Note: the PDK is modified. The flow below ran on IHP SG13G2 with a modified .lib file, in which the cells' delays, pin capacitances and power were randomly rescaled. The results are therefore not those of the original IHP SG13G2. The other PDK files (.lef, .gds, wire RC) are unchanged.

<file path="src/rtl/pipelined_checked_csel_adder_if.sv">
// Operand/result bus for the checked carry-select adder: producer beats in, results and error status out.
interface pipelined_checked_csel_adder_if #(
  parameter int unsigned WIDTH     = 60,
  parameter int unsigned ERR_CNT_W = 8
);
  // Operand beat
  logic                 in_valid;
  logic                 in_ready;
  logic [WIDTH-1:0]     a;
  logic [WIDTH-1:0]     b;
  logic                 pa;
  logic                 pb;
  logic                 c_in;
  logic                 inj_fault;

  // Result beat
  logic                 out_valid;
  logic                 out_ready;
  logic [WIDTH-1:0]     s;
  logic                 c_out;
  logic                 s_par;
  logic                 err;

  // Error bookkeeping
  logic                 err_sticky;
  logic [ERR_CNT_W-1:0] err_count;
  logic                 err_clear;

  // Producer/consumer side
  modport master (
    output in_valid, a, b, pa, pb, c_in, inj_fault, out_ready, err_clear,
    input  in_ready, out_valid, s, c_out, s_par, err, err_sticky, err_count
  );

  // Adder side
  modport slave (
    input  in_valid, a, b, pa, pb, c_in, inj_fault, out_ready, err_clear,
    output in_ready, out_valid, s, c_out, s_par, err, err_sticky, err_count
  );
endinterface

</file>
<file path="src/rtl/pipelined_checked_csel_adder.sv">
// Pipelined carry-select adder with a complemented duplicate rail, operand parity checking,
// valid/ready flow control and sticky/saturating error reporting.
module pipelined_checked_csel_adder #(
  parameter int unsigned WIDTH     = 60,
  parameter int unsigned STAGES    = 2,
  parameter int unsigned ERR_CNT_W = 8
) (
  input logic                           clk,
  input logic                           rst,
  pipelined_checked_csel_adder_if.slave bus
);

  // Carry-select block partition: sizes 2,2,4,4,6,6,... from the LSB, last block truncated.
  function automatic int unsigned blk_lo(input int unsigned k);
    int unsigned lo;
    lo = 0;
    for (int unsigned i = 0; i < k; i++) lo += 2 * (i / 2 + 1);
    return lo;
  endfunction

  function automatic int unsigned blk_w(input int unsigned k);
    int unsigned lo;
    int unsigned w;
    lo = blk_lo(k);
    w  = 2 * (k / 2 + 1);
    return (lo + w > WIDTH) ? (WIDTH - lo) : w;
  endfunction

  function automatic int unsigned num_blk();
    int unsigned n;
    n = 0;
    for (int unsigned i = 0; i < WIDTH; i++) begin
      if (blk_lo(i) < WIDTH) n = i + 1;
    end
    return n;
  endfunction

  localparam int unsigned NBLK = num_blk();
  localparam int unsigned LAST = STAGES - 1;

  typedef struct packed {
    logic [WIDTH-1:0] s;
    logic             c;
    logic             sp;
    logic             err;
  } res_t;

  // Rail operands: index 0 is the true rail, index 1 the complemented duplicate.
  logic [1:0][WIDTH-1:0] op_a;
  logic [1:0][WIDTH-1:0] op_b;
  logic [1:0][WIDTH-1:0] rsum;
  logic [1:0]            rcin;
  logic [1:0]            rcout;
  logic [WIDTH-1:0]      dup_carry;

  assign op_a = {~bus.a, bus.a};
  assign op_b = {~bus.b, bus.b};
  assign rcin = {~bus.c_in, bus.c_in};

  // Two fully independent carry-select chains so a single fault cannot hit both rails.
  for (genvar r = 0; r < 2; r++) begin : g_rail
    for (genvar k = 0; k < NBLK; k++) begin : g_blk
      localparam int unsigned LO = blk_lo(k);
      localparam int unsigned BW = blk_w(k);

      logic          ci;
      logic          co;
      logic [BW:0]   sum0;
      logic [BW:0]   sum1;
      logic [BW:0]   sel;

      if (k == 0) begin : g_head
        assign ci = rcin[r];
      end else begin : g_link
        assign ci = g_blk[k-1].co;
      end

      // Both carry-in variants computed up front; the incoming carry only drives the mux.
      assign sum0 = {1'b0, op_a[r][LO +: BW]} + {1'b0, op_b[r][LO +: BW]};
      assign sum1 = {1'b0, op_a[r][LO +: BW]} + {1'b0, op_b[r][LO +: BW]} + {{BW{1'b0}}, 1'b1};
      assign sel  = ci ? sum1 : sum0;
      assign co   = sel[BW];
      assign rsum[r][LO +: BW] = sel[BW-1:0];

      // Per-bit carries of the duplicate rail feed the sum-parity prediction.
      if (r == 1) begin : g_cv
        assign dup_carry[LO +: BW] = sel[BW-1:0] ^ op_a[r][LO +: BW] ^ op_b[r][LO +: BW];
      end
    end

    assign rcout[r] = g_blk[NBLK-1].co;
  end

  logic [WIDTH-1:0] s_true;
  logic [WIDTH-1:0] s_dup;
  logic             c_true;
  logic             c_dup;
  logic             dup_mis_c;
  logic             par_a_err_c;
  logic             par_b_err_c;
  logic             s_par_c;
  res_t             res_c;

  assign s_true = rsum[0];
  assign c_true = rcout[0];
  // Test hook: corrupt the duplicate rail so the checker can be exercised in system.
  assign s_dup  = rsum[1] ^ WIDTH'(bus.inj_fault);
  assign c_dup  = rcout[1];

  // Rails must be exact complements; any agreeing bit is a fault.
  assign dup_mis_c   = (|(s_true ~^ s_dup)) | (c_true == c_dup);
  assign par_a_err_c = bus.pa != (^bus.a);
  assign par_b_err_c = bus.pb != (^bus.b);

  // Duplicate-rail carries are the complement of the true carries, so invert before folding.
  assign s_par_c = bus.pa ^ bus.pb ^ (^(~dup_carry));

  assign res_c = '{s: s_true, c: c_true, sp: s_par_c, err: dup_mis_c | par_a_err_c | par_b_err_c};

  // Flow control: the whole pipe advances together whenever the output is free or being taken.
  logic               en_c;
  logic               accept_c;
  logic               deliver_c;
  logic               err_ev_c;
  logic [STAGES-1:0]  vld;
  res_t               stg [STAGES];
  logic               sticky;
  logic [ERR_CNT_W-1:0] cnt;

  assign en_c      = ~vld[LAST] | bus.out_ready;
  assign accept_c  = bus.in_valid & en_c;
  assign deliver_c = vld[LAST] & bus.out_ready;
  assign err_ev_c  = deliver_c & stg[LAST].err;

  // Result pipeline; bubbles travel with the data and payload only reloads on an accepted beat.
  always_ff @(posedge clk) begin
    if (rst) begin
      vld <= '0;
      for (int unsigned i = 0; i < STAGES; i++) stg[i] <= '0;
    end else if (en_c) begin
      vld[0] <= accept_c;
      if (accept_c) stg[0] <= res_c;
      for (int unsigned i = 1; i < STAGES; i++) begin
        vld[i] <= vld[i-1];
        stg[i] <= stg[i-1];
      end
    end
  end

  // Error bookkeeping; a clear in the same cycle as an erroneous delivery leaves that one counted.
  always_ff @(posedge clk) begin
    if (rst) begin
      sticky <= 1'b0;
      cnt    <= '0;
    end else if (bus.err_clear) begin
      sticky <= err_ev_c;
      cnt    <= ERR_CNT_W'(err_ev_c);
    end else if (err_ev_c) begin
      sticky <= 1'b1;
      if (cnt != '1) cnt <= cnt + ERR_CNT_W'(1);
    end
  end

  assign bus.in_ready   = en_c;
  assign bus.out_valid  = vld[LAST];
  assign bus.s          = stg[LAST].s;
  assign bus.c_out      = stg[LAST].c;
  assign bus.s_par      = stg[LAST].sp;
  assign bus.err        = stg[LAST].err;
  assign bus.err_sticky = sticky;
  assign bus.err_count  = cnt;

endmodule

</file>
<file path="src/flat_wrapper.sv">
// flat-port wrapper written by rule: the top's interface ports become plain ports
module pipelined_checked_csel_adder_flat 
#(
  parameter int unsigned WIDTH     = 60,
  parameter int unsigned STAGES    = 2,
  parameter int unsigned ERR_CNT_W = 8
)
  (clk, rst, bus_in_valid, bus_a, bus_b, bus_pa, bus_pb, bus_c_in, bus_inj_fault, bus_out_ready, bus_err_clear, bus_in_ready, bus_out_valid, bus_s, bus_c_out, bus_s_par, bus_err, bus_err_sticky, bus_err_count);
  pipelined_checked_csel_adder_if #(.WIDTH(WIDTH), .ERR_CNT_W(ERR_CNT_W)) bus_i ();
  input logic clk;
  input logic rst;
  input wire logic [$bits(bus_i.in_valid)-1:0] bus_in_valid;
  input wire logic [$bits(bus_i.a)-1:0] bus_a;
  input wire logic [$bits(bus_i.b)-1:0] bus_b;
  input wire logic [$bits(bus_i.pa)-1:0] bus_pa;
  input wire logic [$bits(bus_i.pb)-1:0] bus_pb;
  input wire logic [$bits(bus_i.c_in)-1:0] bus_c_in;
  input wire logic [$bits(bus_i.inj_fault)-1:0] bus_inj_fault;
  input wire logic [$bits(bus_i.out_ready)-1:0] bus_out_ready;
  input wire logic [$bits(bus_i.err_clear)-1:0] bus_err_clear;
  output wire logic [$bits(bus_i.in_ready)-1:0] bus_in_ready;
  output wire logic [$bits(bus_i.out_valid)-1:0] bus_out_valid;
  output wire logic [$bits(bus_i.s)-1:0] bus_s;
  output wire logic [$bits(bus_i.c_out)-1:0] bus_c_out;
  output wire logic [$bits(bus_i.s_par)-1:0] bus_s_par;
  output wire logic [$bits(bus_i.err)-1:0] bus_err;
  output wire logic [$bits(bus_i.err_sticky)-1:0] bus_err_sticky;
  output wire logic [$bits(bus_i.err_count)-1:0] bus_err_count;
  assign bus_i.in_valid = bus_in_valid;
  assign bus_i.a = bus_a;
  assign bus_i.b = bus_b;
  assign bus_i.pa = bus_pa;
  assign bus_i.pb = bus_pb;
  assign bus_i.c_in = bus_c_in;
  assign bus_i.inj_fault = bus_inj_fault;
  assign bus_i.out_ready = bus_out_ready;
  assign bus_i.err_clear = bus_err_clear;
  assign bus_in_ready = bus_i.in_ready;
  assign bus_out_valid = bus_i.out_valid;
  assign bus_s = bus_i.s;
  assign bus_c_out = bus_i.c_out;
  assign bus_s_par = bus_i.s_par;
  assign bus_err = bus_i.err;
  assign bus_err_sticky = bus_i.err_sticky;
  assign bus_err_count = bus_i.err_count;
  pipelined_checked_csel_adder #(.WIDTH(WIDTH), .STAGES(STAGES), .ERR_CNT_W(ERR_CNT_W)) u_core (.clk(clk), .rst(rst), .bus(bus_i));
endmodule
</file>
<file path="config.mk">
export PLATFORM = ihp-sg13g2
export DESIGN_NAME = pipelined_checked_csel_adder_flat
export DESIGN_NICKNAME = d
export VERILOG_FILES = /design/src/rtl/pipelined_checked_csel_adder_if.sv /design/src/rtl/pipelined_checked_csel_adder.sv /design/src/flat_wrapper.sv
export SDC_FILE = /design/constraint.sdc
export NUM_CORES = 1
export LEC_CHECK = 0
export ABC_AREA = 1
export BUFFER_PORTS_ARGS = -buffer_cell sg13g2_buf_2
export CORE_ASPECT_RATIO = 1.1
export CORE_MARGIN = 20
export CORE_UTILIZATION = 55
export DETAILED_ROUTE_END_ITERATION = 10
export GPL_TIMING_DRIVEN = 1
export LIB_FILES = /design/modified/sg13g2_stdcell_typ_1p20V_25C.lib
export PLACE_DENSITY = 0.88
export SYNTH_ARGS = -nofsm -noshare
export SYNTH_HDL_FRONTEND = slang
export SYNTH_SLANG_ARGS = --single-unit
</file>
<file path="constraint.sdc">
create_clock -name clk -period 10.07 [get_ports clk]
set_clock_uncertainty 0.2 [all_clocks]
set_input_delay 1.007 -clock clk [delete_from_list [all_inputs] [get_ports clk]]
set_output_delay 1.007 -clock clk [all_outputs]
set_load 0.03 [all_outputs]
</file>
<file path="ihp-sg13g2_excerpts/config.mk">
# Excerpt of ihp-sg13g2/config.mk
# The design's config.mk overrides what is set with ?=.
export DONT_USE_CELLS += \
sg13g2_lgcp_1 \
sg13g2_sighold \
sg13g2_slgcp_1 \
sg13g2_dfrbp_2
export MIN_ROUTING_LAYER    ?= Metal2
export MAX_ROUTING_LAYER    ?= Metal5
</file>
<file path="ihp-sg13g2_excerpts/tech.lef">
# Excerpt of ihp-sg13g2/lef/sg13g2_tech.lef
LAYER Metal2
  TYPE ROUTING ;
  DIRECTION VERTICAL ;
  PITCH 0.48 ;
  WIDTH 0.20 ;
END Metal2
LAYER Metal3
  TYPE ROUTING ;
  DIRECTION HORIZONTAL ;
  PITCH 0.42 ;
  WIDTH 0.20 ;
END Metal3
LAYER Metal4
  TYPE ROUTING ;
  DIRECTION VERTICAL ;
  PITCH 0.48 ;
  WIDTH 0.20 ;
END Metal4
LAYER Metal5
  TYPE ROUTING ;
  DIRECTION HORIZONTAL ;
  PITCH 0.42 ;
  WIDTH 0.20 ;
END Metal5
# Excerpt of ihp-sg13g2/lef/sg13g2_stdcell.lef
SITE CoreSite
  CLASS CORE ;
  SIZE 0.48 BY 3.78 ;
END CoreSite
</file>
<file path="ihp-sg13g2_excerpts/setRC.tcl">
# Excerpt of ihp-sg13g2/setRC.tcl
# kohm/um and pF/um, for estimates until the routed wires are extracted.
set_layer_rc -layer Metal2 -resistance 2.53519E-03 -capacitance 1.69121E-04
set_layer_rc -layer Metal3 -resistance 1.54329E-03 -capacitance 1.82832E-04
set_layer_rc -layer Metal4 -resistance 6.31424E-04 -capacitance 1.66454E-04
set_layer_rc -layer Metal5 -resistance 6.84051E-04 -capacitance 8.57431E-05
set_wire_rc -signal -resistance 2.07259E-03 -capacitance 1.73072E-04
set_wire_rc -clock -resistance 2.48603E-03 -capacitance 1.44812E-04
</file>
<file path="ihp-sg13g2_excerpts/modified/cells.lib">
/* modified .lib (not the original values) */
/* An excerpt, not the whole library; the values are the modified ones that the flow read. It holds,
   for a selection of cell families, the type with the most instances after synthesis (run 1). It
   also covers part of the worst setup path after synthesis (run 1). Some of that path's arcs have
   their delay table, with only the index points near the path's slews and loads. Where several
   tables fit an arc's edges, the slowest sets its delay; tables that set no delay on this path are
   left out. The other tables are samples, cut to their first index points. Other cells, attributes
   and tables are omitted. */
/* /design/modified/sg13g2_stdcell_typ_1p20V_25C.lib (modified) */
library (sg13g2_stdcell_typ_1p20V_25C) {
  delay_model : table_lookup;
  capacitive_load_unit (1,pf);
  leakage_power_unit : "1pW";
  time_unit : "1ns";
  voltage_unit : "1V";
  nom_voltage : 1.2;
  power_lut_template (POWER_7x7ds1) {
    variable_1 : input_transition_time;
    variable_2 : total_output_net_capacitance;
  }
  lu_table_template (TIMING_DELAY_7x7ds1) {
    variable_1 : input_net_transition;
    variable_2 : total_output_net_capacitance;
  }
  power_lut_template (passive_POWER_7x1ds1) {
    variable_1 : input_transition_time;
  }
  cell (sg13g2_a21oi_1) {
    area : 9.072;
    cell_leakage_power : 74.41;
    pin (Y) {
      direction : "output";
      function : "!((A1*A2)+B1)";
      timing () {
        related_pin : "A1";
        timing_sense : negative_unate;
        timing_type : combinational;
        cell_rise (TIMING_DELAY_7x7ds1) {
          index_1 ("0.0186, 0.0966, 0.174");
          index_2 ("0.001, 0.0234, 0.039");
          values ( \
            "0.0684889, 0.260906, 0.392355", \
            "0.106066, 0.308297, 0.440364", \
            "0.126635, 0.34814, 0.481888" \
          );
        }
      }
    }
    pin (A1) {
      direction : "input";
      capacitance : 0.00235086;
      rise_capacitance : 0.00232902;
      fall_capacitance : 0.0023727;
    }
    pin (A2) {
      direction : "input";
      capacitance : 0.0023786;
      rise_capacitance : 0.00241474;
      fall_capacitance : 0.00234246;
    }
    pin (B1) {
      direction : "input";
      capacitance : 0.00224507;
      rise_capacitance : 0.00230006;
      fall_capacitance : 0.00219008;
    }
  }
  cell (sg13g2_and2_1) {
    area : 9.072;
    cell_leakage_power : 81.1899;
    pin (X) {
      direction : "output";
      function : "(A*B)";
    }
    pin (A) {
      direction : "input";
      capacitance : 0.00175437;
      rise_capacitance : 0.00175562;
      fall_capacitance : 0.00175311;
    }
    pin (B) {
      direction : "input";
      capacitance : 0.00174992;
      rise_capacitance : 0.00178675;
      fall_capacitance : 0.00171309;
    }
  }
  cell (sg13g2_and3_2) {
    area : 12.7008;
    pin (X) {
      direction : "output";
      function : "(A*B*C)";
      timing () {
        related_pin : "A";
        timing_sense : positive_unate;
        timing_type : combinational;
        cell_rise (TIMING_DELAY_7x7ds1) {
          index_1 ("0.0966, 0.174");
          index_2 ("0.001, 0.0468");
          values ( \
            "0.124683, 0.200543", \
            "0.148027, 0.225215" \
          );
        }
      }
    }
    pin (A) {
      direction : "input";
      capacitance : 0.00176258;
      rise_capacitance : 0.00176;
      fall_capacitance : 0.00176515;
    }
    pin (B) {
      direction : "input";
      capacitance : 0.00174153;
      rise_capacitance : 0.00177387;
      fall_capacitance : 0.00170919;
    }
    pin (C) {
      direction : "input";
      capacitance : 0.00174421;
      rise_capacitance : 0.00178431;
      fall_capacitance : 0.00170411;
    }
  }
  cell (sg13g2_buf_1) {
    area : 7.2576;
    cell_leakage_power : 89.3568;
    pin (X) {
      direction : "output";
      function : "A";
    }
    pin (A) {
      direction : "input";
      capacitance : 0.00190125;
      rise_capacitance : 0.00192589;
      fall_capacitance : 0.0018766;
    }
  }
  cell (sg13g2_buf_8) {
    area : 23.5872;
    pin (X) {
      direction : "output";
      function : "A";
      timing () {
        related_pin : "A";
        timing_sense : positive_unate;
        timing_type : combinational;
        cell_rise (TIMING_DELAY_7x7ds1) {
          index_1 ("0.0186, 0.0966, 0.174");
          index_2 ("0.001, 0.1872");
          values ( \
            "0.084923, 0.195641", \
            "0.142391, 0.254896", \
            "0.17978, 0.295269" \
          );
        }
      }
    }
    pin (A) {
      direction : "input";
      capacitance : 0.00719526;
      rise_capacitance : 0.00731543;
      fall_capacitance : 0.00707508;
    }
  }
  cell (sg13g2_dfrbpq_1) {
    area : 48.9888;
    cell_leakage_power : 387.992;
    pin (Q) {
      direction : "output";
      function : "IQ";
      timing () {
        related_pin : "CLK";
        timing_sense : non_unate;
        timing_type : rising_edge;
        cell_rise (TIMING_DELAY_7x7ds1) {
          index_1 ("0.0186, 0.0966");
          index_2 ("0.001, 0.0234");
          values ( \
            "0.242284, 0.343412", \
            "0.300519, 0.402538" \
          );
        }
      }
    }
    pin (CLK) {
      direction : "input";
      capacitance : 0.00207726;
      rise_capacitance : 0.00222701;
      fall_capacitance : 0.00190255;
      internal_power () {
        rise_power (passive_POWER_7x1ds1) {
          index_1 ("0.0186, 0.0966");
          values ( \
            "0.0160179, 0.0154577" \
          );
        }
      }
    }
    pin (D) {
      direction : "input";
      capacitance : 0.00106471;
      rise_capacitance : 0.00105715;
      fall_capacitance : 0.00107229;
    }
    pin (RESET_B) {
      direction : "input";
      capacitance : 0.00381499;
      rise_capacitance : 0.00382244;
      fall_capacitance : 0.00380879;
    }
    ff (IQ,IQN) {
      clear : "RESET_B'";
      clocked_on : "CLK";
      next_state : "D";
    }
  }
  cell (sg13g2_inv_1) {
    area : 5.4432;
    cell_leakage_power : 37.1719;
    pin (Y) {
      direction : "output";
      function : "!(A)";
      timing () {
        related_pin : "A";
        timing_sense : negative_unate;
        timing_type : combinational;
        cell_rise (TIMING_DELAY_7x7ds1) {
          index_1 ("0.0186, 0.0966");
          index_2 ("0.001, 0.0234, 0.039");
          values ( \
            "0.0228268, 0.0942356, 0.142232", \
            "0.0442151, 0.141391, 0.1913" \
          );
        }
      }
    }
    pin (A) {
      direction : "input";
      capacitance : 0.00235131;
      rise_capacitance : 0.00239374;
      fall_capacitance : 0.00230888;
    }
  }
  cell (sg13g2_nand2_1) {
    area : 7.2576;
    cell_leakage_power : 54.4346;
    pin (Y) {
      direction : "output";
      function : "!(A*B)";
    }
    pin (A) {
      direction : "input";
      capacitance : 0.00285707;
      rise_capacitance : 0.00289836;
      fall_capacitance : 0.00281578;
    }
    pin (B) {
      direction : "input";
      capacitance : 0.00294834;
      rise_capacitance : 0.00306507;
      fall_capacitance : 0.0028316;
    }
  }
  cell (sg13g2_nand2_2) {
    area : 10.8864;
    pin (Y) {
      direction : "output";
      function : "!(A*B)";
      timing () {
        related_pin : "A";
        timing_sense : negative_unate;
        timing_type : combinational;
        cell_fall (TIMING_DELAY_7x7ds1) {
          index_1 ("0.0966, 0.174");
          index_2 ("0.001, 0.0468");
          values ( \
            "0.0798093, 0.278611", \
            "0.0991534, 0.337583" \
          );
        }
      }
    }
    pin (A) {
      direction : "input";
      capacitance : 0.0055357;
      rise_capacitance : 0.00562738;
      fall_capacitance : 0.00544404;
    }
    pin (B) {
      direction : "input";
      capacitance : 0.005656;
      rise_capacitance : 0.00589279;
      fall_capacitance : 0.00541921;
    }
  }
  cell (sg13g2_nor2_1) {
    area : 7.2576;
    cell_leakage_power : 55.5587;
    pin (Y) {
      direction : "output";
      function : "!(A+B)";
    }
    pin (A) {
      direction : "input";
      capacitance : 0.00301027;
      rise_capacitance : 0.00298206;
      fall_capacitance : 0.00303849;
    }
    pin (B) {
      direction : "input";
      capacitance : 0.00288987;
      rise_capacitance : 0.00296284;
      fall_capacitance : 0.00281689;
    }
  }
  cell (sg13g2_nor2b_2) {
    area : 12.7008;
    pin (Y) {
      direction : "output";
      function : "!(A+!B_N)";
      timing () {
        related_pin : "A";
        timing_sense : negative_unate;
        timing_type : combinational;
        cell_fall (TIMING_DELAY_7x7ds1) {
          index_1 ("0.0966, 0.174, 0.3294");
          index_2 ("0.001, 0.0468");
          values ( \
            "0.0432251, 0.134653", \
            "0.0543634, 0.172871", \
            "0.068057, 0.230174" \
          );
        }
      }
    }
    pin (A) {
      direction : "input";
      capacitance : 0.00561493;
      rise_capacitance : 0.0057697;
      fall_capacitance : 0.00546018;
    }
    pin (B_N) {
      direction : "input";
      capacitance : 0.00265367;
      rise_capacitance : 0.00269777;
      fall_capacitance : 0.00260956;
    }
  }
  cell (sg13g2_nor4_2) {
    area : 21.7728;
    pin (Y) {
      direction : "output";
      function : "!(A+B+C+D)";
      timing () {
        related_pin : "D";
        timing_sense : negative_unate;
        timing_type : combinational;
        cell_rise (TIMING_DELAY_7x7ds1) {
          index_1 ("0.0186, 0.0966, 0.174");
          index_2 ("0.001, 0.0468");
          values ( \
            "0.0684925, 0.373905", \
            "0.0951909, 0.402084", \
            "0.114851, 0.43212" \
          );
        }
      }
    }
    pin (A) {
      direction : "input";
      capacitance : 0.00570129;
      rise_capacitance : 0.00563543;
      fall_capacitance : 0.00576715;
    }
    pin (B) {
      direction : "input";
      capacitance : 0.00565999;
      rise_capacitance : 0.00564281;
      fall_capacitance : 0.00567715;
    }
    pin (C) {
      direction : "input";
      capacitance : 0.00561534;
      rise_capacitance : 0.00564315;
      fall_capacitance : 0.00558753;
    }
    pin (D) {
      direction : "input";
      capacitance : 0.00547863;
      rise_capacitance : 0.00566149;
      fall_capacitance : 0.00529577;
    }
  }
  cell (sg13g2_o21ai_1) {
    area : 9.072;
    cell_leakage_power : 68.3856;
    pin (Y) {
      direction : "output";
      function : "!((A1+A2)*B1)";
      timing () {
        related_pin : "B1";
        timing_sense : negative_unate;
        timing_type : combinational;
        when : "(!A1 * A2)";
        cell_fall (TIMING_DELAY_7x7ds1) {
          index_1 ("0.0186, 0.0966");
          index_2 ("0.001, 0.0234");
          values ( \
            "0.0268686, 0.11037", \
            "0.0451605, 0.145116" \
          );
        }
      }
      internal_power () {
        related_pin : "B1";
        rise_power (POWER_7x7ds1) {
          index_1 ("0.0186, 0.0966, 0.174");
          index_2 ("0.001, 0.0234, 0.039");
          values ( \
            "0.00217494, 0.00283448, 0.00282469", \
            "0.00197797, 0.00253137, 0.00258141", \
            "0.0021684, 0.00234559, 0.00252071" \
          );
        }
      }
    }
    pin (A1) {
      direction : "input";
      capacitance : 0.00269724;
      rise_capacitance : 0.00277134;
      fall_capacitance : 0.00262314;
    }
    pin (A2) {
      direction : "input";
      capacitance : 0.00267248;
      rise_capacitance : 0.00282203;
      fall_capacitance : 0.00252293;
    }
    pin (B1) {
      direction : "input";
      capacitance : 0.0025677;
      rise_capacitance : 0.0026397;
      fall_capacitance : 0.00249571;
    }
  }
  cell (sg13g2_or2_1) {
    area : 9.072;
    cell_leakage_power : 76.9797;
    pin (X) {
      direction : "output";
      function : "(A+B)";
      timing () {
        related_pin : "A";
        timing_sense : positive_unate;
        timing_type : combinational;
        cell_rise (TIMING_DELAY_7x7ds1) {
          index_1 ("0.0186, 0.0966");
          index_2 ("0.001, 0.0234, 0.039");
          values ( \
            "0.069331, 0.150479, 0.203902", \
            "0.115042, 0.196834, 0.250322" \
          );
        }
      }
    }
    pin (A) {
      direction : "input";
      capacitance : 0.00180219;
      rise_capacitance : 0.00179529;
      fall_capacitance : 0.00180908;
    }
    pin (B) {
      direction : "input";
      capacitance : 0.0016769;
      rise_capacitance : 0.00171474;
      fall_capacitance : 0.00163905;
    }
  }
  cell (sg13g2_tiehi) {
    area : 7.2576;
    cell_leakage_power : 31.9364;
    pin (L_HI) {
      direction : "output";
      function : "1";
    }
  }
  cell (sg13g2_xnor2_1) {
    area : 14.5152;
    cell_leakage_power : 109.07;
    pin (Y) {
      direction : "output";
      function : "!(A^B)";
      timing () {
        related_pin : "B";
        timing_sense : positive_unate;
        timing_type : combinational;
        when : "A";
        cell_fall (TIMING_DELAY_7x7ds1) {
          index_1 ("0.0966, 0.174");
          index_2 ("0.001, 0.0234");
          values ( \
            "0.1497, 0.284574", \
            "0.179637, 0.316178" \
          );
        }
      }
      internal_power () {
        related_pin : "B";
        rise_power (POWER_7x7ds1) {
          index_1 ("0.0186, 0.0966, 0.174");
          index_2 ("0.001, 0.0234");
          values ( \
            "0.0103411, 0.0102981", \
            "0.00990271, 0.0101077", \
            "0.00990996, 0.0101258" \
          );
        }
      }
    }
    pin (A) {
      direction : "input";
      capacitance : 0.00455365;
      rise_capacitance : 0.00458053;
      fall_capacitance : 0.00452677;
    }
    pin (B) {
      direction : "input";
      capacitance : 0.00412153;
      rise_capacitance : 0.00413878;
      fall_capacitance : 0.00410428;
    }
  }
}
</file>
Results with the modified .lib:
# The excerpt's cells in the synthesized netlist (run 1)
# synth_cell_usage
cell	n	total_area_um2
o21ai_1	215	1950.5
inv_1	192	1045.1
nand2_1	183	1328.1
nor2_1	183	1328.1
xnor2_1	163	2366.0
dfrbpq_1	137	6711.5
buf_1	87	631.4
a21oi_1	39	353.8
and2_1	28	254.0
nor4_2	4	87.1
nor2b_2	3	38.1
nand2_2	3	32.7
or2_1	3	27.2
buf_8	1	23.6
and3_2	1	12.7
tiehi	1	7.3
types not in the excerpt (16)	161	2015.8
total	1404	18212.9

# Worst setup path after synthesis (run 1), arc by arc
# OpenSTA, ideal clock, no wires.
# synth_launch
path_type	input-to-reg
port_arrival_ns	1.0070
# synth_arcs
cell	arc	edge_in_out	input_transition_ns	fanout	output_load_pF	cell_delay_ns
and2_1	B->X	rise->rise	0.0000	1	0.0073	0.0704
buf_8	A->X	rise->rise	0.0364	3	0.0086	0.1025
o21ai_1	A2->Y	rise->fall	0.0287	2	0.0071	0.0603
o21ai_1	A2->Y	fall->rise	0.0523	3	0.0123	0.1341
nor2b_2	A->Y	rise->fall	0.1394	3	0.0104	0.0711
nor3_2	C->Y	fall->rise	0.0496	3	0.0087	0.1000
o21ai_1	A2->Y	rise->fall	0.1041	2	0.0081	0.0862
nor4_2	D->Y	fall->rise	0.0620	2	0.0058	0.1153
o21ai_1	A2->Y	rise->fall	0.1322	3	0.0109	0.1045
nor4_2	D->Y	fall->rise	0.0768	3	0.0088	0.1404
o21ai_1	A2->Y	rise->fall	0.1534	1	0.0030	0.0724
buf_4	A->X	fall->fall	0.0399	4	0.0150	0.1253
[16 not listed]	--	--	--	--	--	--
nor4_2	D->Y	fall->rise	0.0891	5	0.0113	0.1615
and4_1	A->X	rise->rise	0.1772	2	0.0058	0.1591
and4_1	A->X	rise->rise	0.0445	2	0.0056	0.1198
o21ai_1	A2->Y	rise->fall	0.0442	1	0.0030	0.0489
buf_4	A->X	fall->fall	0.0362	5	0.0159	0.1235
nor3_2	C->Y	fall->rise	0.0423	5	0.0130	0.1188
and3_2	A->X	rise->rise	0.1313	3	0.0077	0.1463
o21ai_1	B1->Y	rise->fall	0.0395	4	0.0127	0.0776
nor3_2	C->Y	fall->rise	0.0842	3	0.0143	0.1402
nand2_2	A->Y	rise->fall	0.1453	3	0.0097	0.1346
xnor2_1	B->Y	fall->fall	0.1016	1	0.0025	0.1608
o21ai_1	A2->Y	fall->rise	0.0669	1	0.0011	0.0679
# synth_path_end
arrival_time_ns	5.3442
t_required_ns	9.6746
slack_ns	4.3304

Results with the modified .lib:
==> reports/results.ini, run 1 <==
[cells_and_area]
antenna_cells = 0
layout-drive-gt1-share_pct = 15.9
regArea_um2 = 6710
final_nets = 1868
areaGrowthSynthToFinish_pct = 21.8
multi_input_comb_area_um2 = 9720
fillers = 1589

[die]
num_rows = 49
core_um2 = 32100
start_util_pct = 56.7
die_h_um = 231
fp.dieW_um = 214
n_tap_cell = 0
num_io_pins = 203
die_area_um2 = 49300

[yosys]
synth_area_um2 = 18200
yosysTopAreaCell = dfrbpq_1
netlist.area_leader.share_pct = 36.8
ys_warn_count = 1
synthTopCellsByArea = dfrbpq_1 (37%), xnor2_1 (13%), o21ai_1 (11%), nand2_1 (7.3%), nor2_1 (7.3%)
synth.distinct_cells = 32
yosys_most_used_dff = dfrbpq_1
syn_avg_cell_area_um2 = 13.0
synthCells = 1404
synth_seq_cells = 137
yosysSeqAreaShare_pct = 36.8

[worst_setup_path]
slowest_delay_ns = 0.21
cp_max_fo = 5
end_kind = register
critPathLaunchType = input port
cp_num_buf_inv = 1
r2r-start = u_core.vld[1]
cp.arrival_ns = 5.90
cp_top_family = simple AND/OR/NAND/NOR gates
crit_required_ns = 10.25
startpoint = bus_b[0]
crit_top_cell = o21ai_1
worstSetupPathType = input port to register
critPathSlowestCell = nor3_2

[routing]
wl_per_cell_um = 21.3
num_vias = 9207
drtIter0Drc = 484
drtPass1Iterations = 5
drtAntennaViolNets = 0
drc = 0
wl_um = 37300
routed_via_density = 5.27

[run_status]
status = complete, but fails checks
violations = fanout limit

[placed_design]
port_buffers = 202
gp_congestion = 0.536
place_ws_ns = 3.84
hpwlAfterDp_um = 31200

[timing]
finalHoldViolCount = 0
finalSetupViolCount = 0
maxSlewViolCount = 0
slew_headroom_pct = 84.4
worst_slack_ns = 4.35
post-route-period-util_pct = 56.8
period_needed_ns = 5.72
final.setup.tns_ns = 0
rsz0062_at_grt = false
drv_fanout = 1
fmax_ghz = 0.175
tightest_slew_ns = 0.392

[job]
drv_cap = 0

[cts]
h-tree-depth = 5
clk_pin_slew_ns = 0.04
cts_max_path_buffers = 3
cts_buffers = 49
ctsRootBufferMaster = buf_8
post_cts_resized = 0
cts_tree = built
cts.sinks = 137
postCtsSetupRepairBufs = 0
ctsHoldBuffers = 0
clk_latency_ns = 0.57

[global_route]
grt_pass1_wl_um = 57700
track_usage_pct = 10.0
overflow = 0
grt_antenna_before_repair = 0
grt_start_max_net_pins = 17
grt_pass1_vias = 9155

[power_and_ir_drop]
power_mw = 2.55
ir_worst_vdd_mv = 1.84
p_leak_nw = 458
power_density_nw_per_um2 = 115

[worst_hold_path]
holdCritStartpoint = u_core.stg[0][2]
hold_class = register to register

[worst paths after layout]
kind | slack [ns] | cells after the start | to
setup / recovery | 4.35 | 36 | u_core.stg[0][62]
hold reg to reg | 0.19 | 2 | u_core.stg[0][65]
setup reg to reg | 7.25 | 10 | u_core.stg[0][98]
hold / removal | 0.19 | 2 | u_core.stg[0][65]
[tightest hold or removal path, stage by stage (launching register included)]
cell,delay [ns]
dfrbpq_1,0.27
inv_1,0.04
o21ai_1,0.04
[per-layer routing]
layer | GRT usage, % | vias to the layer above | routed length, µm
Metal4 | 0.353 | 6 | 2170
Metal3 | 14.5 | 290 | 14700
Metal2 | 26.4 | 3956 | 20300
Metal1 | - | 4955 | -
Metal5 | 0 | - | 36
[synth_stat cells, types with 4 or more instances]
| cell type | n |
|---|---|
| nor4_2 | 4 |
| nand2_1 | 183 |
| a21o_1 | 6 |
| a21oi_1 | 39 |
| and2_1 | 28 |
| dfrbpq_1 | 137 |
| nand3_1 | 5 |
| xor2_1 | 75 |
| nor2b_1 | 25 |
| and3_1 | 4 |
| o21ai_1 | 215 |
| inv_1 | 192 |
| nor2_1 | 183 |
| buf_1 | 87 |
| nor3_1 | 16 |
| nand2b_1 | 6 |
| and4_1 | 6 |
| nor3_2 | 6 |
| xnor2_1 | 163 |
[cells in the final DEF, fill, tap and decap left out, types with 2 or more instances in the layout]
master and count:
a21o_1 6, a21oi_1 39, and2_1 28, and3_1 4
and4_1 6, buf_1 40, buf_16 16, buf_2 211
buf_8 33, dfrbpq_1 137, inv_1 192, nand2_1 183
nand2_2 3, nand2b_1 6, nand3_1 5, nand3b_1 2
nor2_1 183, nor2b_1 25, nor2b_2 3, nor3_1 16
nor3_2 6, nor4_2 4, o21ai_1 215, or2_1 3
tiehi 137, xnor2_1 163, xor2_1 75
[power breakdown]
group	switching, mW	internal (mW)
Clock	0.169	0.665
Combinational	0.269	0.279
Sequential	0.0133	1.15
[state kept, by name (all words and copies together) (netlist names)]
signal,count
u_core.stg,126
u_core.bus.err_count,8
u_core.vld,2
u_core.bus.err_sticky,1
[layout make-up]
cell class / count / area share, %
multi-input combinational: 980 / 43.8
sequential: 137 / 30.3
inverter: 192 / 4.71
timing repair buffer: 242 / 9.57
clock buffer: 58 / 7.15
tie: 137 / 4.48
[cells by family (layout without fill, tap and decap cells)]
kind of cell	count (synthesis)	after routing	share of synthesized area, %
xor gates and xnor gates	238	238	19.0
AOI/OAI and AO/OA	261	261	13.2
buffers and inverters	286	492	9.72
other	1	137	0.0398
and+or+nand+nor	481	481	21.3
DFF	137	137	36.8
[through the flow]
stage	instances	area, µm²	util [%]	hold WS, ns
finish	1746	22200	69.1	0.187
global route	1746	22200	69.1	0.179
CTS	1746	22200	69.1	0.187
detailed placement	1688	20600	64.2	0.188
global placement	1688	20600	64.2	0.186
floorplan	1540	19200	-	0.176
Power figures use the tool's default switching activity.
==> run 2, diff against run 1 <==
==> constraint.sdc (replaced) <==
create_clock -name clk -period 5.6 [get_ports clk]
set_clock_uncertainty 0.2 [all_clocks]
set_input_delay 0.56 -clock clk [delete_from_list [all_inputs] [get_ports clk]]
set_output_delay 0.56 -clock clk [all_outputs]
set_load 0.03 [all_outputs]
Results with the modified .lib:
==> reports/results.ini, run 2 (synthesized netlist as in run 1, its figures left out) <==
[cts]
cts.sinks = 137
cts_max_path_buffers = 3
cts_tree = built
cts_buffers = 49
ctsRootBufferMaster = buf_8
clk_pin_slew_ns = 0.04
clk_latency_ns = 0.57
h-tree-depth = 5

[power_and_ir_drop]
ir_worst_vdd_mv = 6.36
p_leak_nw = 452
power_density_nw_per_um2 = 206
power_mw = 4.61

[cells_and_area]
antenna_cells = 0
layout-drive-gt1-share_pct = 16.0
fillers = 1597
mostFrequentLayoutCells = o21ai_1 (215), buf_2 (211), inv_1 (192), nand2_1 (183), nor2_1 (180)
utilization_pct = 69.9
regMostFlops = u_core.stg
final_nets = 1897
final_common_cell = o21ai_1
areaGrowthSynthToFinish_pct = 23.2
largest_reg_flops = 126

[timing]
finalSetupViolCount = 0
slew_headroom_pct = 82.4
post-route-period-util_pct = 92.5
finalHoldViolCount = 0
drv_fanout = 1
fmax_ghz = 0.193
maxSlewViolCount = 0
tightest_slew_ns = 0.441
final.setup.tns_ns = 0
period_needed_ns = 5.18

[die]
fp.dieW_um = 214
die_area_um2 = 49300
num_io_pins = 203
num_rows = 49
core_um2 = 32100
start_util_pct = 56.7
n_tap_cell = 0
die_h_um = 231

[routing]
routed_via_density = 5.29
wl_per_cell_um = 21.4
route.metal3.wl_um = 15200
drtIter0Drc = 500
metal2_length_um = 20800
drc = 0
wl_um = 38000
metal4_wirelength_um = 1930
drtPass1Iterations = 4
drtAntennaViolNets = 0
num_vias = 9387

[global_route]
track_usage_pct = 10.1
grt_pass1_vias = 9014
grt_pass1_wl_um = 57700
grt_start_max_net_pins = 17
grt_antenna_before_repair = 0
overflow = 0

[job]
drv_cap = 0

[worst_setup_path]
end_kind = register
cp.arrival_ns = 5.36
slowest_delay_ns = 0.23
cp_max_fo = 5
critPathLaunchType = input port
worstSetupPathType = input port to register
r2r_cells = 10
crit_required_ns = 5.78
crit_top_cell = o21ai_1
critPathSlowestCell = nor4_2

[run_status]
violations = fanout limit
status = complete, but fails checks

[worst_hold_path]
hold_class = input port to register
holdPathStages = 4

[placed_design]
gp_congestion = 0.537
hpwlAfterDp_um = 31000
port_buffers = 202

run 2: changes by cell type in the layout (fill, tap and decap cells not counted), sizes merged:
cell         change
dlygate4sd3      +1
buf             +28
run 2: worst max-delay path: cells and delay by family:
family	cells	cell delay [ns]
xor+xnor	2	0.40
buf+inv	4	0.40
compound gates	11	1.18
simple gates	24	2.83
run 2: metal layers:
layer   vias to the layer above  part of all wire (%)  GRT usage [%]
Metal5                        -                0.0026              0
Metal4                        2                   5.1          0.256
Metal3                      271                    40           14.8
Metal2                     4104                    55           26.4
Metal1                     5010                     -              -
run 2: worst paths after layout:
| check | from | endpoint | slack (ns) |
|---|---|---|---|
| worst max register to register | u_core.vld[1] | u_core.stg[0][109] | 2.94 |
| worst max-delay path | bus_b[4] | u_core.stg[0][1] | 0.42 |
| worst min register to register | u_core.stg[0][50] | u_core.stg[0][113] | 0.20 |
| worst min-delay path | bus_err_clear | u_core.bus.err_count[5] | 0.07 |
run 2: cell type report:
class	instances	area [µm²]	area share (%)
Inverter	192	1050	4.66
Multi-Input combinational cell	980	9750	43.5
Clock buffer	58	1590	7.07
Timing Repair Buffer	271	2340	10.4
Tie cell	137	994	4.43
Sequential cell	137	6710	29.9
run 2: report_power, final:
part	switching (mW)	internal, mW
combinational	0.499	0.515
sequential	0.0233	2.07
clock	0.307	1.20
total	0.829	3.78
run 2: per-stage QoR:
stage	hold WS, ns	cells	worst slack [ns]	cell area [µm²]
after floorplan	0.176	1540	0.307	19200
after global placement	0.187	1691	0.182	20600
after detailed placement	0.188	1691	-0.109	20600
after CTS	0.0125	1749	0.457	22200
after global routing	0.0354	1775	-0.0548	22400
final	0.0748	1775	0.419	22400
run 2: what timing repair did:
item | 4_1_cts | 5_1_grt
setup buffers | 0 | 25
gates resized for setup | 0 | 6
hold buffers | 0 | 1
hold endpoints to repair | 0 | 1
setup endpoints to repair | 0 | 5
==> run 3, diff against run 2 <==
--- a/config.mk
+++ b/config.mk
@@ -13,6 +13,7 @@
 export DETAILED_ROUTE_END_ITERATION = 10
 export GPL_TIMING_DRIVEN = 1
 export LIB_FILES = /design/modified/sg13g2_stdcell_typ_1p20V_25C.lib
+export MAX_ROUTING_LAYER = Metal4
 export PLACE_DENSITY = 0.88
 export SYNTH_ARGS = -nofsm -noshare
 export SYNTH_HDL_FRONTEND = slang
==> constraint.sdc (replaced) <==
create_clock -name clk -period 6.4 [get_ports clk]
set_clock_uncertainty 0.2 [all_clocks]
set_input_delay 0.64 -clock clk [delete_from_list [all_inputs] [get_ports clk]]
set_output_delay 0.64 -clock clk [all_outputs]
set_load 0.03 [all_outputs]
Results with the modified .lib:
==> reports/results.ini, run 3 (synthesized netlist as in run 1, its figures left out) <==
[run_status]
status = complete, but fails checks
violations = fanout limit

[cells_and_area]
largest_reg_flops = 126
final_nets = 1868
regMostFlops = u_core.stg
mostFrequentLayoutCells = o21ai_1 (215), buf_2 (211), inv_1 (192), nor2_1 (183), nand2_1 (183)
final_common_cell = o21ai_1
final_cells = 1746
layout-drive-gt1-share_pct = 15.9
areaGrowthSynthToFinish_pct = 21.8
antenna_cells = 0

[cts]
post_cts_resized = 0
postCtsSetupRepairBufs = 0
cts_buffers = 49
cts.sinks = 137
cts_max_path_buffers = 3
clk_pin_slew_ns = 0.04
ctsRootBufferMaster = buf_8
ctsHoldBuffers = 0
h-tree-depth = 5
clk_latency_ns = 0.57
cts_tree = built

[power_and_ir_drop]
sw_frac_of_total_pct = 18.0
power.share.clock_pct = 32.8
power_density_nw_per_um2 = 181
p_comb_share_pct = 21.6
power_switching_uw = 724
seq_power_share_pct = 45.6
ir_worst_vdd_mv = 8.29
intPower_mw = 3.30
p_leak_nw = 457

[worst_setup_path]
crit_required_ns = 6.57
r2r_cells = 11
critPathSlowestCell = nor3_2
end_kind = register
cp_top_family = simple AND/OR/NAND/NOR gates
r2r-start = u_core.vld[1]
critPathLaunchType = input port
slowest_delay_ns = 0.21
r2r-end = u_core.stg[0][49]
worstSetupPathType = input port to register
cp_max_fo = 5
crit_top_cell = o21ai_1
cp_num_buf_inv = 2
regToRegSetupSlack_ns = 3.56
cp.arrival_ns = 5.67

[routing]
num_vias = 9216
drtPass1Iterations = 5
drtIter0Drc = 483
drtAntennaViolNets = 0
wl_per_cell_um = 21.9
routed_via_density = 5.28
drc = 0
wl_um = 38300

[die]
core_um2 = 32100
num_rows = 49
num_io_pins = 203
n_tap_cell = 0
start_util_pct = 56.7
die_h_um = 231
fp.dieW_um = 214
die_area_um2 = 49300

[placed_design]
hpwlAfterDp_um = 31500
port_buffers = 202
dp_cells = 1688
gp_congestion = 0.667

[job]
drv_cap = 0

[worst_hold_path]
min_to = u_core.vld[1]
hold_class = input port to register
holdCritStartpoint = rst
holdPathStages = 2

[timing]
final.setup.tns_ns = 0
tightest_slew_ns = 0.403
finalSetupViolCount = 0
drv_fanout = 1
slew_headroom_pct = 83.9
post-route-period-util_pct = 85.9
finalHoldViolCount = 0
period_needed_ns = 5.50
fmax_ghz = 0.182
rsz0062_at_grt = false
maxSlewViolCount = 0

[global_route]
grt_pass1_wl_um = 58700
grt_start_max_net_pins = 17
overflow = 0
grt_pass1_vias = 9211
track_usage_pct = 14.2
grt_antenna_before_repair = 0

## run 3: cell count changes in the layout (fill, tap and decap cells not counted)
| cell | before | now |
|---|---|---|
| buf_1 | 68 | 40 |
| a21oi_2 | 2 | 0 |
| nor3_1 | 15 | 16 |
| nor2_2 | 4 | 1 |
| nor2_1 | 180 | 183 |
| dlygate4sd3_1 | 1 | 0 |
| a21oi_1 | 37 | 39 |
| nor3_2 | 7 | 6 |
## run 3: power groups by stage
stage          Combinational [mW]  Sequential (mW)  Clock [mW]
2_1_floorplan               0.665             1.85           0
3_3_place_gp                0.838             1.85           0
3_5_place_dp                0.864             1.85           0
4_1_cts                     0.869             1.83        1.33
5_1_grt                     0.959             1.84        1.38
6_report                    0.869             1.83        1.32
## run 3: layer usage
layer,GRT usage [%],wire (µm),up-vias
Metal3,14.6,14900,248
Metal1,-,-,4970
Metal4,0.803,1970,0
Metal2,26.9,21400,3998
Metal5,-,0,-
## run 3: how the worst max path moves through the flow
stage               startpoint                end  slack, ns  depth (start not counted)
global placement      bus_a[0]  u_core.stg[0][62]       0.79                         37
CTS                   bus_b[0]  u_core.stg[0][62]       0.98                         36
detailed placement    bus_b[0]  u_core.stg[0][62]       0.40                         36
global route          bus_b[0]  u_core.stg[0][62]       0.42                         37
finish                bus_a[0]  u_core.stg[0][62]       0.90                         37
floorplan             bus_b[0]  u_core.stg[0][62]       1.03                         40
## run 3: area by class of cell
cell class	instances	area [µm²]
Timing Repair Buffer	242	2120
Tie cell	137	994
Inverter	192	1050
Fill cell	1597	9910
Multi-Input combinational cell	980	9720
Clock buffer	58	1590
Sequential cell	137	6710
## run 3: worst register-to-register path, delay by kind of cell (launching register included)
kind            cells  stage delay (ns)
flops               1             0.29
buf+inv             7             1.60
simple gates        2             0.30
compound gates      2             0.28
## run 3: stage by stage
stage	instance area, µm²	power (mW)	hold WS, ns	util [%]	setup slack, ns
finish	22200	4.02	0.119	69.1	0.903
global route	22200	4.17	0.0846	69.1	0.416
CTS	22200	4.03	0.0859	69.1	0.982
detailed placement	20600	2.72	0.192	64.2	0.395
global placement	20600	2.69	0.186	64.2	0.785
floorplan	19200	2.51	0.176	-	1.03
